## src/rtl/function_unit_x.sv

```systemverilog
// function_unit_x
//   Multi-cycle MSP430/MSP430X function unit. Executes two-operand, shift and
//   decimal ops in byte, word or address width, repeated rep+1 times.
//   Build option: define DADD_EN to implement DADD. Without it, DADD is
//   reported with ill=1, and result/flags pass through.
//
// Ports
//   clk, rst                 clock, async active-high reset
//   start                    request, sampled only while idle
//   op[3:0], size[1:0], rep  operation, width (00 byte, 01/11 word, 10 addr),
//                            repeat count
//   src, dst                 operands
//   Zin, Vin, Nin, Cin       status in
//   busy, done, ill          handshake; done is a one-cycle pulse
//   result                   registered result, zero above the active width
//   Zout, Vout, Nout, Cout   registered status out
module function_unit_x #(
    parameter int WIDTH = 20,
    parameter int REP_W = 4
) (
    input  logic             clk,
    input  logic             rst,
    input  logic             start,
    input  logic [3:0]       op,
    input  logic [1:0]       size,
    input  logic [REP_W-1:0] rep,
    input  logic [WIDTH-1:0] src,
    input  logic [WIDTH-1:0] dst,
    input  logic             Zin,
    input  logic             Vin,
    input  logic             Nin,
    input  logic             Cin,
    output logic             busy,
    output logic             done,
    output logic             ill,
    output logic [WIDTH-1:0] result,
    output logic             Zout,
    output logic             Vout,
    output logic             Nout,
    output logic             Cout
);

    typedef enum logic [1:0] {IDLE, EXEC, DONE} state_t;

    localparam logic [3:0] OP_MOV  = 4'd0,  OP_ADD  = 4'd1,  OP_ADDC = 4'd2,
                           OP_SUBC = 4'd3,  OP_SUB  = 4'd4,  OP_CMP  = 4'd5,
                           OP_DADD = 4'd6,  OP_BIT  = 4'd7,  OP_BIC  = 4'd8,
                           OP_BIS  = 4'd9,  OP_XOR  = 4'd10, OP_AND  = 4'd11,
                           OP_RRC  = 4'd12, OP_RRA  = 4'd13, OP_RLA  = 4'd14,
                           OP_RRU  = 4'd15;

    function automatic logic [WIDTH-1:0] size_mask(input logic [1:0] s);
        case (s)
            2'b00:   size_mask = WIDTH'(8'hFF);
            2'b10:   size_mask = '1;
            default: size_mask = WIDTH'(16'hFFFF);
        endcase
    endfunction

    // Flag vectors are ordered {Z, V, N, C}.
    state_t             state_q, state_d;
    logic [3:0]         op_q, op_d;
    logic [1:0]         size_q, size_d;
    logic [WIDTH-1:0]   src_q, src_d;
    logic [WIDTH-1:0]   dst_q, dst_d;       // working dst, fed back per iteration
    logic [3:0]         wflg_q, wflg_d;     // working flags, fed back per iteration
    logic [3:0]         oflg_q, oflg_d;     // flags presented on the outputs
    logic [REP_W-1:0]   cnt_q, cnt_d;
    logic [WIDTH-1:0]   result_q, result_d;
    logic               ill_q, ill_d;

    // ---------------- one iteration, from the working registers ----------------
    logic [WIDTH-1:0] mask, msbm;
    logic             d_msb, s_msb, cin;
    logic [WIDTH-1:0] add_b;
    logic             add_c;
    logic [WIDTH:0]   sum;
    logic [WIDTH-1:0] add_r;
    logic             add_carry, add_v;
    logic [WIDTH-1:0] it_r;
    logic             it_c, it_v, it_z, it_n;
    logic             pass_flags, keep_dst;
    logic [3:0]       it_flg;
`ifdef DADD_EN
    logic [5:0]       dd_t;
    logic             dd_c;
    logic [WIDTH-1:0] dd_r;
`endif

    always_comb begin
        mask  = size_mask(size_q);
        msbm  = mask ^ (mask >> 1);             // single bit at n-1
        d_msb = |(dst_q & msbm);
        s_msb = |(src_q & msbm);
        cin   = wflg_q[0];

        // Subtraction is dst + ~src + 1 (SUBC: + C); C is then no-borrow.
        add_b = src_q;
        add_c = 1'b0;
        case (op_q)
            OP_ADDC:        add_c = cin;
            OP_SUB, OP_CMP: begin add_b = ~src_q & mask; add_c = 1'b1; end
            OP_SUBC:        begin add_b = ~src_q & mask; add_c = cin;  end
            default: ;
        endcase
        sum       = {1'b0, dst_q} + {1'b0, add_b} + (WIDTH+1)'(add_c);
        add_r     = sum[WIDTH-1:0] & mask;
        add_carry = |(sum & ({1'b0, mask} + (WIDTH+1)'(1)));   // bit n of the sum
        add_v     = (d_msb == |(add_b & msbm)) && (|(add_r & msbm) != d_msb);

`ifdef DADD_EN
        // Nibble-serial BCD add over the active nibbles only.
        dd_c = cin;
        dd_r = '0;
        dd_t = '0;
        for (int i = 0; i < WIDTH / 4; i++) begin
            if (mask[4*i+3]) begin
                dd_t = {2'b00, dst_q[4*i +: 4]} + {2'b00, src_q[4*i +: 4]} + {5'b0, dd_c};
                if (dd_t >= 6'd10) begin
                    dd_t = dd_t + 6'd6;
                    dd_c = 1'b1;
                end else begin
                    dd_c = 1'b0;
                end
                dd_r[4*i +: 4] = dd_t[3:0];
            end
        end
`endif

        it_r       = dst_q;
        it_c       = cin;
        it_v       = wflg_q[2];
        pass_flags = 1'b0;
        keep_dst   = 1'b0;
        case (op_q)
            OP_MOV: begin it_r = src_q; pass_flags = 1'b1; end
            OP_ADD, OP_ADDC, OP_SUB, OP_SUBC, OP_CMP: begin
                it_r = add_r; it_c = add_carry; it_v = add_v;
                keep_dst = (op_q == OP_CMP);
            end
`ifdef DADD_EN
            OP_DADD: begin it_r = dd_r; it_c = dd_c; it_v = 1'b0; end
`endif
            OP_BIT, OP_AND: begin
                it_r = dst_q & src_q; it_c = |it_r; it_v = 1'b0;
                keep_dst = (op_q == OP_BIT);
            end
            OP_BIC: begin it_r = dst_q & ~src_q; pass_flags = 1'b1; end
            OP_BIS: begin it_r = dst_q | src_q;  pass_flags = 1'b1; end
            OP_XOR: begin it_r = dst_q ^ src_q; it_c = |it_r; it_v = s_msb & d_msb; end
            OP_RRC: begin it_r = (dst_q >> 1) | (cin ? msbm : '0);   it_c = dst_q[0]; it_v = 1'b0; end
            OP_RRA: begin it_r = (dst_q >> 1) | (d_msb ? msbm : '0); it_c = dst_q[0]; it_v = 1'b0; end
            OP_RRU: begin it_r = dst_q >> 1; it_c = dst_q[0]; it_v = 1'b0; end
            OP_RLA: begin
                it_r = (dst_q << 1) & mask; it_c = d_msb;
                it_v = d_msb ^ |(it_r & msbm);
            end
            default: ;
        endcase
        it_z = ~|it_r;
        it_n = |(it_r & msbm);
        if (pass_flags) begin
            it_flg = wflg_q;
        end else begin
            it_flg = {it_z, it_v, it_n, it_c};
        end
    end

    // ---------------- sequencer ----------------
    logic dadd_skip;

    always_comb begin
`ifdef DADD_EN
        dadd_skip = 1'b0;
`else
        dadd_skip = (op_q == OP_DADD);
`endif
        state_d  = state_q;
        op_d     = op_q;
        size_d   = size_q;
        src_d    = src_q;
        dst_d    = dst_q;
        wflg_d   = wflg_q;
        oflg_d   = oflg_q;
        cnt_d    = cnt_q;
        result_d = result_q;
        ill_d    = ill_q;
        case (state_q)
            IDLE: begin
                if (start) begin
                    op_d    = op;
                    size_d  = size;
                    src_d   = src & size_mask(size);
                    dst_d   = dst & size_mask(size);
                    wflg_d  = {Zin, Vin, Nin, Cin};
                    cnt_d   = rep;
                    ill_d   = 1'b0;
                    state_d = EXEC;
                end
            end
            EXEC: begin
                if (dadd_skip) begin
                    // Unsupported op: one cycle in EXEC, then report it.
                    result_d = dst_q;
                    oflg_d   = wflg_q;
                    ill_d    = 1'b1;
                    state_d  = DONE;
                end else begin
                    result_d = it_r;
                    oflg_d   = it_flg;
                    wflg_d   = it_flg;
                    if (!keep_dst) dst_d = it_r;
                    if (cnt_q == '0) begin
                        state_d = DONE;
                    end else begin
                        cnt_d = cnt_q - REP_W'(1);
                    end
                end
            end
            DONE:    state_d = IDLE;
            default: state_d = IDLE;
        endcase
    end

    always_ff @(posedge clk or posedge rst) begin
        if (rst) begin
            state_q  <= IDLE;
            op_q     <= '0;
            size_q   <= '0;
            src_q    <= '0;
            dst_q    <= '0;
            wflg_q   <= '0;
            oflg_q   <= '0;
            cnt_q    <= '0;
            result_q <= '0;
            ill_q    <= 1'b0;
        end else begin
            state_q  <= state_d;
            op_q     <= op_d;
            size_q   <= size_d;
            src_q    <= src_d;
            dst_q    <= dst_d;
            wflg_q   <= wflg_d;
            oflg_q   <= oflg_d;
            cnt_q    <= cnt_d;
            result_q <= result_d;
            ill_q    <= ill_d;
        end
    end

    assign busy   = (state_q != IDLE);
    assign done   = (state_q == DONE);
    assign ill    = ill_q;
    assign result = result_q;
    assign Zout   = oflg_q[3];
    assign Vout   = oflg_q[2];
    assign Nout   = oflg_q[1];
    assign Cout   = oflg_q[0];

endmodule

```

## config.mk

```make
export PLATFORM = asap7
export DESIGN_NAME = function_unit_x
export DESIGN_NICKNAME = d
export VERILOG_FILES = /design/src/rtl/function_unit_x.sv
export SDC_FILE = /design/constraint.sdc
export NUM_CORES = 1
export LEC_CHECK = 0
export BUFFER_PORTS_ARGS = -buffer_cell BUFx3_ASAP7_75t_R
export CAP_MARGIN = 20
export CORE_AREA = 1 1 19.6 19.8
export CORNER = TC
export DETAILED_ROUTE_END_ITERATION = 7
export DIE_AREA = 0 0 20.6 20.8
export GPL_TIMING_DRIVEN = 0
export PLACE_DENSITY = 0.59
export SLEW_MARGIN = 5
export SYNTH_ARGS = -nofsm -noshare
export SYNTH_HDL_FRONTEND = slang
export SYNTH_SLANG_ARGS = --single-unit
```

## constraint.sdc

```tcl
# times in ps, capacitances in fF
create_clock -name clk -period 1275 [get_ports clk]
set_input_delay 127.5 -clock clk [delete_from_list [all_inputs] [get_ports clk]]
set_output_delay 127.5 -clock clk [all_outputs]
set_load 2 [all_outputs]
```

==> results of run 1 <==
==> worst reg2reg max path, stage delays in order, from the launching register on <==
cell and delay [ps]:
DFFASRHQNx1_ASAP7_75t_R 79, INVx3_ASAP7_75t_R 23, OR4x1_ASAP7_75t_R 52, NAND2x1_ASAP7_75t_R 29
BUFx6f_ASAP7_75t_R 30, BUFx2_ASAP7_75t_R 48, XNOR2x2_ASAP7_75t_R 51, FAx1_ASAP7_75t_R 55
INVx1_ASAP7_75t_R 29, OR5x1_ASAP7_75t_R 50, AND3x1_ASAP7_75t_R 18, AO221x1_ASAP7_75t_R 45
AO221x1_ASAP7_75t_R 45, AND3x2_ASAP7_75t_R 25, XNOR2x1_ASAP7_75t_R 27, AO221x1_ASAP7_75t_R 54
NOR2x1_ASAP7_75t_R 19, AND5x1_ASAP7_75t_R 44, AND4x1_ASAP7_75t_R 36, OA21x2_ASAP7_75t_R 23
==> cell families after synthesis <==
family / count (synthesis) / synth area share [%]
AO/OA/AOI/OAI: 428 / 36.5
XOR/XNOR: 55 / 6.51
adder cells (fa/ha/maj): 3 / 0.396
buffers and inverters: 193 / 8.96
flip-flops: 81 / 22.5
other: 1 / 0.0321
AND/OR/NAND/NOR: 370 / 25.1
==> cell usage in the layout (no fill, tap or decap), drive strengths merged, types with 22 or more instances in the layout <==
master,instances
OAI21,26
BUF,194
NAND2,73
OA211,53
DFFASRHQN,81
TIEHI,81
AND2,48
OR3,54
AO221,22
INV,100
AND3,63
AND4,29
AOI21,27
AO21,100
XNOR2,44
NOR2,53
OA21,113
==> cell usage after synthesis, types with 8 or more instances <==
master / count
OA21x2_ASAP7_75t_R: 113
AO21x1_ASAP7_75t_R: 99
INVx1_ASAP7_75t_R: 92
DFFASRHQNx1_ASAP7_75t_R: 81
BUFx2_ASAP7_75t_R: 80
NAND2x1_ASAP7_75t_R: 73
AND3x1_ASAP7_75t_R: 60
OA211x2_ASAP7_75t_R: 53
OR3x1_ASAP7_75t_R: 53
NOR2x1_ASAP7_75t_R: 52
AND2x2_ASAP7_75t_R: 47
XNOR2x2_ASAP7_75t_R: 40
AND4x1_ASAP7_75t_R: 29
AOI21x1_ASAP7_75t_R: 27
OAI21x1_ASAP7_75t_R: 26
AO221x1_ASAP7_75t_R: 20
OR2x2_ASAP7_75t_R: 17
OR4x1_ASAP7_75t_R: 16
AO32x1_ASAP7_75t_R: 15
OA222x2_ASAP7_75t_R: 13
XOR2x2_ASAP7_75t_R: 11
OA22x2_ASAP7_75t_R: 10
AO22x1_ASAP7_75t_R: 8
AOI211x1_ASAP7_75t_R: 8
==> registers in the layout, summed over array words and instances (netlist names), 4 cells and up <==
| name | cells |
|---|---|
| dst_q | 20 |
| result | 20 |
| src_q | 20 |
| cnt_q | 4 |
| oflg_q | 4 |
| op_q | 4 |
| wflg_q | 4 |
==> routing by layer <==
metal,vias up,wire (um),global-route usage (%)
M1,4384,-,-
M2,7185,1770,31.3
M3,1181,2240,25.9
M4,114,584,3.50
M5,4,128,2.67
M6,0,8,0
M7,-,0,0
==> how the worst max path moves through the flow <==
stage / from / end / cells past startpoint
after global placement: op_q[3] / oflg_q[3] / 19
after global routing: op_q[3] / oflg_q[3] / 19
after CTS: op_q[3] / oflg_q[3] / 19
after floorplan: op_q[3] / oflg_q[3] / 19
after detailed placement: op_q[3] / oflg_q[3] / 19
final: op_q[3] / oflg_q[3] / 19
==> metrics by stage <==
stage / setup slack, ps / hold WS [ps]
6_report: 480 / 54.1
5_1_grt: 460 / 47.4
4_1_cts: 488 / 49.4
3_5_place_dp: 495 / 57.3
3_3_place_gp: 497 / 56.6
2_1_floorplan: 580 / 54.8
==> area by class of cell <==
type | count | area [um^2] | share of cell area (%)
flip-flops and latches | 81 | 30.7 | 20.0
repair buffers | 85 | 8.02 | 5.22
tie cells | 81 | 3.54 | 2.31
multi-input cells | 856 | 93.3 | 60.8
plain buffers | 98 | 7.96 | 5.19
well taps | 138 | 4.02 | 2.62
clock buffers | 11 | 1.20 | 0.779
clock inverters | 5 | 0.467 | 0.304
inverters | 95 | 4.29 | 2.79
==> flow_results.org, run 1 <==
** Status
- Status :: finished clean

** Timing
- At the pin with the least slew margin, the transition time is 116 ps.
- Setup repair after global routing left no endpoint under its margin.
- The final critical path takes up 62.4% of the cycle.
- Total Neg Setup Slack :: 0 ps
- Minimum clock period after layout :: 795 ps
- Measured against its own limit, the worst slew margin works out to 63.6%.
- Final setup vio count :: 0
- Maximum frequency from static timing analysis :: 1260 MHz
- The hold violation total from the final report is 0.
- The total count of max-transition violations in the final report was 0.
- Clock Skews :: 6.45 ps

** Logic synthesis
- Counting distinct cell types in the post-synthesis netlist gives 56.
- Post-synthesis cell area :: 136 um^2
- Top cell type's share of synthesized area :: 22.5%
- In the post-synthesis netlist, the biggest area contributors are DFFASRHQNx1_ASAP7_75t_R 23%, OA21x2_ASAP7_75t_R 8.5%, AO21x1_ASAP7_75t_R 6.4%.
- Of all cell types, the one taking the most synthesized area is DFFASRHQNx1_ASAP7_75t_R.
- Most common flop cell mapped by yosys :: DFFASRHQNx1_ASAP7_75t_R
- Proportion of synthesized chip area in sequential cells :: 22.5%
- Share of flip-flops with an asynchronous set or reset :: 100%
- Dividing the synthesized area by the synthesized cell count gives 0.121 um^2.
- Number of synthesized register bits :: 81
- In the synthesized netlist, the number of instances is 1131.
- Count of warnings emitted by yosys :: 1

** Die
- Width of the die :: 20.6 um
- Area inside the core boundary :: 345 um^2
- The die is 20.8 um tall.
- Starting utilization of the core area :: 39.5%
- Boundary pin count :: 84
- In this run the core area contains 69 standard-cell rows.
- Total die area :: 428 um^2

** Routing
- Average via count per standard cell :: 8.87
- Dividing the detail-routed wire length by the instance count gives 3.26 um.
- The detail route stage leaves a number of antenna-violating nets equal to 0.
- Routed wire length :: 4730 um
- DRC marker count from the first detailed-route iteration :: 449
- Via total after detailed routing :: 12900
- After detailed routing, the number of remaining DRC violations is 0.
- First-pass DRT Iterations :: 4

** Run
- The tool flagged a number of max-cap violations equal to 0.

** Critical path
- STA classifies the critical path startpoint as a register.
- The cell family contributing the most delay on the critical path is simple AND/OR/NAND/NOR gates.
- CP endpoint kind :: register
- CP max-delay cell :: DFFASRHQNx1_ASAP7_75t_R
- Highest net fanout along the worst path :: 10
- Delay of the slowest critical-path stage :: 79 ps
- Worst reg2reg path startpoint :: op_q[3]
- The endpoint identified for the worst register-to-register timing path is oflg_q[3].
- The critical path goes through INVx3 -> OR4x1 -> NAND2x1 -> BUFx6f -> BUFx2 -> XNOR2x2 -> FAx1 -> INVx1 -> OR5x1 -> AND3x1 -> AO221x1 -> AO221x1 -> AND3x2 -> XNOR2x1 -> AO221x1 -> NOR2x1 -> AND5x1 -> AND4x1 -> OA21x2.
- Number of buffers and inverters on the critical path :: 4
- For the worst setup path, the data required time is 1328 ps.
- FF-to-FF path depth :: 19
- Type of the worst setup path :: reg -> reg
- The most numerous cell type found on the critical path is AO221x1_ASAP7_75t_R.
- For flop-to-flop paths, the worst setup slack is 480 ps.
- Data on the critical path arrives at its endpoint at 849 ps.

** CTS
- Root Buffer :: BUFx4_ASAP7_75t_R
- After clock tree synthesis, the repair step resized 0 gates.
- CTS built an H-tree with a depth of 3.
- Buffers inserted to repair hold after CTS numbered 0.
- The clock passes through at most 2 buffers.
- Post-CTS Repair Setup Buffers :: 0
- TritonCTS built the clock tree.
- Clock-pin slew on the worst setup and hold paths :: 27 ps
- Clock tree synthesis found a total of 81 sinks.
- The number of clock buffers added by TritonCTS is 9.
- The clock reaches the later pin of the worst-skew pair after 71 ps.

** Placed design
- Summing all placed instances gives a cell area of 152 um^2.
- HPWL reported at the end of detailed placement :: 3680 um
- The count of buffers added on input and output ports is 83.
- Number of placed cells counting well taps :: 1434
- Routability-driven placement congestion ratio :: 0.652

** Layout
- The net count of the finished layout is 1366.
- The number of antenna diodes in the final layout is 0.
- Layout-stage area growth over the synthesis result :: 12.6%
- Measured on the finished design, the core utilization comes to 44.5%.
- Final cell count without fillers :: 1450
- The filler cells instantiated in the layout total 1917.
- The post-route netlist has 40.6% of its cells at a drive strength greater than 1.
- Final design instance area without fill :: 154 um^2

** Global routing
- The first global-routing pass estimated 6750 um of wire.
- The number of global-route vias before repair was 10700.
- Pin count of the biggest net entering global routing :: 39
- Across every metal layer, demand over resource in global routing totals 13.0%.
- Global routing finished with a remaining overflow of 0.

** Min path
- Hold Crit Class :: in -> async
Power of run 1 is left out: the tool's default activity adds up to more than one toggle a clock period on the data nets, which glitch-free logic cannot reach.
==> run 2: changes to the inputs <==
--- a/config.mk
+++ b/config.mk
@@ -5,14 +5,15 @@
 export SDC_FILE = /design/constraint.sdc
 export NUM_CORES = 1
 export LEC_CHECK = 0
+export ABC_AREA = 1
 export BUFFER_PORTS_ARGS = -buffer_cell BUFx3_ASAP7_75t_R
 export CAP_MARGIN = 20
-export CORE_AREA = 1 1 19.6 19.8
+export CORE_AREA = 1 1 19.1 19.3
 export CORNER = TC
 export DETAILED_ROUTE_END_ITERATION = 7
-export DIE_AREA = 0 0 20.6 20.8
+export DIE_AREA = 0 0 20.1 20.3
 export GPL_TIMING_DRIVEN = 0
-export PLACE_DENSITY = 0.59
+export PLACE_DENSITY = 0.58
 export SLEW_MARGIN = 5
 export SYNTH_ARGS = -nofsm -noshare
 export SYNTH_HDL_FRONTEND = slang
==> constraint.sdc (replaced) <==
# times in ps, capacitances in fF
create_clock -name clk -period 810 [get_ports clk]
set_input_delay 81 -clock clk [delete_from_list [all_inputs] [get_ports clk]]
set_output_delay 81 -clock clk [all_outputs]
set_load 2 [all_outputs]
==> run 2 against run 1 <==
  * Clock skew decreased by 0.93 ps
  * Clock-buffer cell count is 2 lower
  * Synthesized cell count decreased by 2.0%
==> flow_results.org, run 2 <==
** Logic synthesis
- Number of synthesized register bits :: 81 (unchanged)
- In the synthesized netlist the dominant register cell turns out to be DFFASRHQNx1_ASAP7_75t_R.
- Synthesized-area fraction occupied by adder cells :: 0.420% (+0.025 points)
- The fraction of the mapped netlist area in compound gates came to 32.0% (-4.5 points).
- Unique masters post-synth :: 45 (-20%)
- Post-synthesis cell count :: 1108 (-2.0%)
- Biggest area consumer among synthesized cells :: DFFASRHQNx1_ASAP7_75t_R
- In the post-synthesis netlist, the cell with the most instances is INVx1_ASAP7_75t_R.
- Cells taking the most area after synthesis :: DFFASRHQNx1_ASAP7_75t_R 24%, NOR2x1_ASAP7_75t_R 8.7%, OAI21x1_ASAP7_75t_R 8.2%
- Counting instances in the post-synthesis netlist gives the leading cell types as 170 x INVx1_ASAP7_75t_R, 128 x NOR2x1_ASAP7_75t_R, 104 x NAND2x1_ASAP7_75t_R.
- The number of warnings printed during yosys synthesis was 1 (unchanged).
- The proportion of netlist area held by the largest area contributor was 23.9% (+1.4 points).
- Fraction of synthesized cell area in xor and xnor cells :: 4.02% (-2.5 points)
- Mean post-synth cell area :: 0.116 um^2 (-3.9%)
- The fraction of registers with async set or reset after synthesis was 100% (unchanged).
- Dominant combinational cell family by area after synthesis :: compound AO/OA/AOI/OAI gates
- The cell area after technology mapping was 128 um^2 (-5.9%).
- Proportion of synthesized chip area in sequential cells :: 23.9% (+1.4 points)
- Synthesized-area fraction occupied by and/or/nand/nor cells :: 29.6% (+4.5 points)

** CTS
- Root Buffer :: BUFx4_ASAP7_75t_R
- Worst-case clock buffer depth :: 2 (unchanged)
- Number of buffers inserted by hold repair at cts :: 0 (unchanged)
- The number of CTS-inserted buffers was 9 (unchanged).
- The total of cells resized after clock tree synthesis came to 0 (unchanged).
- Clock-pin slew on the worst setup and hold paths :: 27 ps (about the same)
- The number of setup buffers added after CTS was 0 (unchanged).
- TritonCTS built the clock tree.
- The total number of clock tree sinks is 81 (unchanged).
- The total number of H-tree levels is 3 (unchanged).
- Latest clock arrival within the worst-skew pair :: 68 ps (-3 ps)

** Min path
- The tightest min-delay check is of the in -> async type.

** Routing
- Post-route DRC :: 0 (unchanged)
- DRC marker count from the first detailed-route iteration :: 220 (-51%)
- The number of nets still failing antenna checks after routing was 0 (unchanged).
- The routed wire length was 3760 um (-20%).
- Routed length per placed instance :: 2.64 um (-19%)
- M4 wire len :: 398 um (-32%)
- The M2 layer wirelength in the final routing came to 1470 um (-17%).
- The length of the first detailed-routing pass in iterations was 4 (unchanged).
- Average via count per standard cell :: 7.55 (-15%)
- Via total after detailed routing :: 10700 (-17%)
- The M3 routed wirelength came to 1830 um (-18%).

** Timing
- Setup repair after global routing left no endpoint under its margin.
- Final setup vio count :: 0 (unchanged)
- Total Neg Setup Slack :: 0 ps (unchanged)
- The highest attainable clock frequency was 1580 MHz (+25%).
- Minimum hold slack :: 21.1 ps (-32.9 ps)
- Worst rel slew slack :: 63.7% (+0.10 points)
- The portion of the clock cycle consumed by the worst path in the final layout was 78.3% (+16 points).
- Clock Skews :: 5.52 ps (-0.931 ps)
- The final critical path time including I/O delays and setup is 634 ps (-161 ps).
- The total count of max-transition violations in the final report was 0 (unchanged).
- Final WS setup :: 176 ps (-304 ps)
- Tightest Pin Transition :: 116 ps (-0.319 ps)
- Final number of hold-violating endpoints :: 0 (unchanged)

** Global routing
- The overflow left after global routing is 0 (unchanged).
- Wire length of the first global-routing pass :: 5530 um (-18%)
- Gr usage total :: 11.1% (-1.9 points)
- Pin count of the biggest net entering global routing :: 39 (unchanged)
- Vias in the first global route :: 9279 (-13%)

** Critical path
- Type of the worst setup path :: reg -> reg
- Arrival @ worst endpoint :: 696 ps (-153 ps)
- Highest net fanout along the worst path :: 10 (unchanged)
- The required time reported for the critical path endpoint was 871 ps (-457 ps).
- Sort of element at the start of the critical path :: register
- The worst setup path is captured at a register.

** Layout
- Area of combinational cells with multiple inputs :: 84.7 um^2 (-9.2%)
- FILL cells :: 1825 (-4.8%)
- Most common cell after layout, fill and taps aside :: INVx1_ASAP7_75t_R
- The area growth from synthesis to layout is 13.2%.
- Sequential cell area :: 30.7 um^2 (unchanged)
- The share of post-route cells with drive strength above 1 came to 23.6% (-17 points).
- The number of diodes added for antenna fixing came to 0 (unchanged).
- The number of nets at the end of the flow was 1343 (-1.7%).
- The area of all placed cells without fillers was 145 um^2 (-5.4%).
- Leading cell types in the layout, fill and taps excluded :: 169 x INVx1_ASAP7_75t_R, 128 x NOR2x1_ASAP7_75t_R, 104 x NAND2x1_ASAP7_75t_R, 99 x AO21x1_ASAP7_75t_R, 90 x OAI21x1_ASAP7_75t_R

** Die
- Area inside the core boundary :: 326 um^2 (-5.4%)
- The initial core utilization was 39.3% (-0.17 points).
- The floorplan die width was 20.1 um (-2.4%).
- The area of the die was 408 um^2 (-4.8%).
- The number of rows in the core area was 67 (-2.9%).
- Boundary pin count :: 84 (unchanged)
- Die outline height :: 20.3 um (-2.4%)

** Placed design
- HPWL reported at the end of detailed placement :: 3100 um (-16%)
- The weighted congestion reported at the end of routability-driven placement is 0.610 (-6.4%).
- Post-detailed-placement cell area :: 144 um^2 (-5.3%)
- The total of buffers placed on input and output ports is 83 (unchanged).
- Worst slack, placed :: 177 ps (-318 ps)

** Run
- Max-cap violations :: 0 (unchanged)

** Status
- The run finished with clean final reports.
## run 2: cell types whose count changed after synthesis, moves of 16 or more
cell                 change
NAND3x1_ASAP7_75t_R     +17
AOI21x1_ASAP7_75t_R     +46
NOR2x1_ASAP7_75t_R      +76
AND4x1_ASAP7_75t_R      -28
NAND2x1_ASAP7_75t_R     +31
BUFx2_ASAP7_75t_R       -38
OR3x1_ASAP7_75t_R       -37
XOR2x2_ASAP7_75t_R      +16
OAI21x1_ASAP7_75t_R     +64
XNOR2x2_ASAP7_75t_R     -37
OA211x2_ASAP7_75t_R     -45
INVx1_ASAP7_75t_R       +78
AND3x1_ASAP7_75t_R      -18
OA21x2_ASAP7_75t_R      -88
## run 2: layout make-up
| type | instances | share of cell area [%] |
|---|---|---|
| buffer | 54 | 3.41 |
| clock buffer | 9 | 0.633 |
| clock inverter | 6 | 0.371 |
| inverter | 175 | 5.44 |
| multi-input combinational | 797 | 58.3 |
| sequential | 81 | 21.1 |
| tap | 134 | 2.69 |
| tie | 81 | 2.44 |
| timing repair buffer | 85 | 5.52 |
## run 2: critical path: stages (launching register included)
cell,delay [ps]
DFFASRHQNx1_ASAP7_75t_R,69
BUFx12f_ASAP7_75t_R,26
NOR2x1_ASAP7_75t_R,23
NAND2x2_ASAP7_75t_R,29
NAND2x2_ASAP7_75t_R,25
BUFx6f_ASAP7_75t_R,31
XOR2x2_ASAP7_75t_R,38
FAx1_ASAP7_75t_R,38
FAx1_ASAP7_75t_R,63
NOR3x1_ASAP7_75t_R,33
OAI21x1_ASAP7_75t_R,34
OAI21x1_ASAP7_75t_R,25
XOR2x2_ASAP7_75t_R,45
AO21x1_ASAP7_75t_R,28
NOR2x1_ASAP7_75t_R,15
NAND2x1_ASAP7_75t_R,17
NOR2x1_ASAP7_75t_R,14
NAND2x1_ASAP7_75t_R,17
OAI21x1_ASAP7_75t_R,12
NAND2x1_ASAP7_75t_R,20
OAI21x1_ASAP7_75t_R,15
## run 2: final timing paths
kind / startpoint / endpoint / slack (ps) / cells after the start
worst max-delay path: op_q[0] / oflg_q[3] / 176 / 20
worst min-delay path: rst / result[6] / 21 / 2
worst max register to register: op_q[0] / oflg_q[3] / 176 / 20
worst min register to register: cnt_q[1] / cnt_q[1] / 56 / 1
max in group asynchronous: rst / src_q[16] / 703 / 3
min in group clk: src[5] / src_q[5] / 28 / 2
## run 2: per-stage QoR
step	cells	util (%)
after CTS	1422	44.5
after global routing	1422	44.5
after global placement	1405	43.8
after floorplan	1188	-
after detailed placement	1407	44.1
final	1422	44.5
## run 2: cell families (layout without fill, tap and decap cells)
logic type / count (synthesis) / in the layout
AND/OR/NAND/NOR: 397 / 397
XOR/XNOR: 32 / 32
flip-flops: 81 / 81
other: 1 / 81
AO/OA/AOI/OAI: 365 / 365
buffers and inverters: 229 / 329
adder cells (fa/ha/maj): 3 / 3
## run 2: layer usage
layer	share of wire, %	track usage, %	vias up
M3	49	22.5	679
M2	39	26.9	6029
M4	11	2.62	62
M5	1.5	1.70	2
M6	0.053	0	0
M1	-	-	3957
M7	0	0	-
Power of run 2 is left out for the same reason.
==> run 3: changes to the inputs <==
--- a/config.mk
+++ b/config.mk
@@ -5,15 +5,15 @@
 export SDC_FILE = /design/constraint.sdc
 export NUM_CORES = 1
 export LEC_CHECK = 0
-export ABC_AREA = 1
+export ABC_AREA = 0
 export BUFFER_PORTS_ARGS = -buffer_cell BUFx3_ASAP7_75t_R
 export CAP_MARGIN = 20
-export CORE_AREA = 1 1 19.1 19.3
+export CORE_AREA = 1 1 19.6 19.8
 export CORNER = TC
 export DETAILED_ROUTE_END_ITERATION = 7
-export DIE_AREA = 0 0 20.1 20.3
+export DIE_AREA = 0 0 20.6 20.8
 export GPL_TIMING_DRIVEN = 0
-export PLACE_DENSITY = 0.58
+export PLACE_DENSITY = 0.59
 export SLEW_MARGIN = 5
 export SYNTH_ARGS = -nofsm -noshare
 export SYNTH_HDL_FRONTEND = slang
==> constraint.sdc (replaced) <==
# times in ps, capacitances in fF
create_clock -name clk -period 640 [get_ports clk]
set_input_delay 64 -clock clk [delete_from_list [all_inputs] [get_ports clk]]
set_output_delay 64 -clock clk [all_outputs]
set_load 2 [all_outputs]
==> run 3 against run 2 <==
  * Clock-buffer cell count grew 1
  * Worst hold slack worse by 14 ps
  * Critical path depth decreased by 2
  * Core utilization up 0.50 points
  * Flip-flop and latch count did not move
  * Design area rose by 6.9%
  * Setup slack worse by 170 ps
  * Largest cell class unchanged
==> flow_results.org, run 3 (synthesized netlist as in run 1, its figures left out) <==
** Timing
- Final max-slew violation count :: 0 (unchanged)
- The worst slew slack as a fraction of its limit came to 63.4% (-0.32 points).
- Setup repair after global routing missed its margin :: yes
- Maximum frequency from static timing analysis :: 1580 MHz (+0.11%)
- Tightest Pin Transition :: 117 ps (+1.01 ps)
- The setup clock skew after layout was 6.25 ps (+0.736 ps).
- The hold violation total from the final report was 0 (unchanged).
- The portion of the clock cycle consumed by the worst path in the final layout came to 99.0% (+21 points).
- Final setup vio count :: 0 (unchanged)
- The final-layout setup total negative slack was 0 ps (unchanged).
- The final critical path time including I/O delays and setup was 634 ps (-0.681 ps).
- Minimum hold slack :: 7.53 ps (-13.6 ps)

** Critical path
- The largest fanout on the critical path is 6 (-4).
- The required time reported for the critical path endpoint was 694 ps (-178 ps).
- The data arrival at the endpoint of the critical path was 687 ps (-8 ps).
- The worst setup path is launched from a register.
- Type of the worst setup path :: reg -> reg
- CP endpoint kind :: register

** Routing
- The number of nets still failing antenna checks after routing was 0 (unchanged).
- The per-cell routed wire length was 3.26 um (+23%).
- The residual DRC count is 0 (unchanged).
- The length of the first detailed-routing pass in iterations was 4 (unchanged).
- The average vias per placed instance was 8.83 (+17%).
- Via total after detailed routing :: 12900 (+21%)
- The routed wire length was 4770 um (+27%).
- DRC marker count from the first detailed-route iteration :: 475 (+120%)

** Die
- The core region area is 345 um^2 (+5.8%).
- The floorplan die width came to 20.6 um (+2.5%).
- Total die area :: 428 um^2 (+5.0%)
- The number of rows in the core area was 69 (+3.0%).
- The number of top-level design ports is 84 (unchanged).
- Starting utilization of the core area :: 39.5% (+0.17 points)
- The chip height was 20.8 um (+2.5%).

** CTS
- The total number of clock tree sinks came to 81 (unchanged).
- The number of CTS-inserted buffers came to 9 (unchanged).
- The source-to-sink clock delay at the later pin of the worst-skew pair is 72 ps (+4 ps).
- TritonCTS built the clock tree.
- The maximum buffer depth of the clock tree was 2 (unchanged).
- The tree is rooted in a BUFx4_ASAP7_75t_R.
- Clock-pin slew on the worst setup and hold paths :: 28 ps (about the same)
- The total number of H-tree levels came to 3 (unchanged).

** Run
- Max-cap violations :: 0 (unchanged)

** Layout
- Layout-stage area growth over the synthesis result :: 13.9%
- The fill cell instance count of the final layout was 1960 (+7.4%).
- Layout cell share with drive strength beyond 1 :: 41.6% (+18 points)
- Leading cell types in the layout, fill and taps excluded :: 113 x OA21x2_ASAP7_75t_R, 107 x BUFx3_ASAP7_75t_R, 99 x AO21x1_ASAP7_75t_R, 90 x INVx1_ASAP7_75t_R
- Most common cell after layout, fill and taps aside :: OA21x2_ASAP7_75t_R
- The number of diodes added for antenna fixing came to 0 (unchanged).
- Final nets :: 1383 (+3.0%)
- The area of all placed cells without fillers is 155 um^2 (+6.9%).

** Global routing
- The aggregate global-route resource usage was 13.1% (+2.0 points).
- The maximum number of pins on one net before global-route repair came to 42 (+7.7%).
- Vias in the first global route :: 10700 (+16%)
- The overflow left after global routing is 0 (unchanged).
- The first-pass GRT wire length came to 6780 um (+23%).

** Placed design
- Routability-driven placement congestion ratio :: 0.659 (+7.9%)
- Post-detailed-placement cell area :: 152 um^2 (+5.8%)
- The final HPWL from detailed placement was 3690 um (+19%).
- Count of input and output buffers :: 83 (unchanged)

** Min path
- Hold Crit Class :: in -> reg

** Status
- Status :: finished clean
run 3: cell types whose count changed in the layout (fill, tap and decap cells not counted), moves of 36 or more:
| cell | change |
|---|---|
| OA21x2_ASAP7_75t_R | +88 |
| INVx1_ASAP7_75t_R | -79 |
| NOR2x1_ASAP7_75t_R | -76 |
| OAI21x1_ASAP7_75t_R | -64 |
| AOI21x1_ASAP7_75t_R | -46 |
| OA211x2_ASAP7_75t_R | +45 |
| OR3x1_ASAP7_75t_R | +37 |
| XNOR2x2_ASAP7_75t_R | +37 |
| BUFx2_ASAP7_75t_R | +36 |
run 3: layer usage:
metal	GRT usage (%)	routed length [um]
M7	0	0
M6	0	2
M5	2.51	126
M4	3.46	563
M3	26.6	2290
M2	31.1	1790
run 3: repair_timing:
action,in CTS,in global routing
hold buffers,1,0
setup buffers,17,2
endpoints found under the setup margin,33,6
resized for setup,6,1
gates cloned,0,0
pin swaps,10,7
hold endpoints to repair,14,0
run 3: worst max-delay path: stages, from the launching register on:
cell                     delay, ps
DFFASRHQNx1_ASAP7_75t_R         63
BUFx6f_ASAP7_75t_R              26
OR4x1_ASAP7_75t_R               45
NAND2x1_ASAP7_75t_R             28
XNOR2x2_ASAP7_75t_R             43
FAx1_ASAP7_75t_R                21
BUFx3_ASAP7_75t_R               30
FAx1_ASAP7_75t_R                22
BUFx6f_ASAP7_75t_R              27
NOR2x1_ASAP7_75t_R              12
AO31x2_ASAP7_75t_R              29
OA211x2_ASAP7_75t_R             31
OA21x2_ASAP7_75t_R              24
OA31x2_ASAP7_75t_R              34
AND4x1_ASAP7_75t_R              43
AND4x1_ASAP7_75t_R              33
AND5x1_ASAP7_75t_R              43
AND4x1_ASAP7_75t_R              33
OA21x2_ASAP7_75t_R              23
run 3: stage by stage:
stage / utilization, % / cells / setup slack (ps)
2_1_floorplan: - / 1211 / -23.8
3_3_place_gp: 43.8 / 1432 / -101
3_5_place_dp: 44.1 / 1434 / -102
4_1_cts: 45.0 / 1465 / -1.23
5_1_grt: 45.0 / 1466 / -3.52
6_report: 45.0 / 1466 / 6.40
run 3: path summary, 6_finish.rpt:
kind	from	endpoint	slack [ps]	cells after the start
max	op_q[1]	oflg_q[3]	6	18
min	rep[3]	cnt_q[3]	8	2
max reg2reg	op_q[1]	oflg_q[3]	6	18
min reg2reg	result[16]	result[16]	56	1
max in group asynchronous	rst	dst_q[13]	544	4
min in group asynchronous	rst	result[0]	15	3
run 3: final cells by class:
type	instances	area [um^2]	share of cell area, %
Buffer	95	7.71	4.97
Clock buffer	10	1.12	0.723
Clock inverter	5	0.481	0.310
Inverter	95	4.30	2.77
Multi-Input combinational cell	856	93.5	60.2
Sequential cell	81	30.7	19.8
Tap cell	138	4.02	2.59
Tie cell	81	3.54	2.28
Timing Repair Buffer	105	9.87	6.36
Power of run 3 is left out for the same reason.
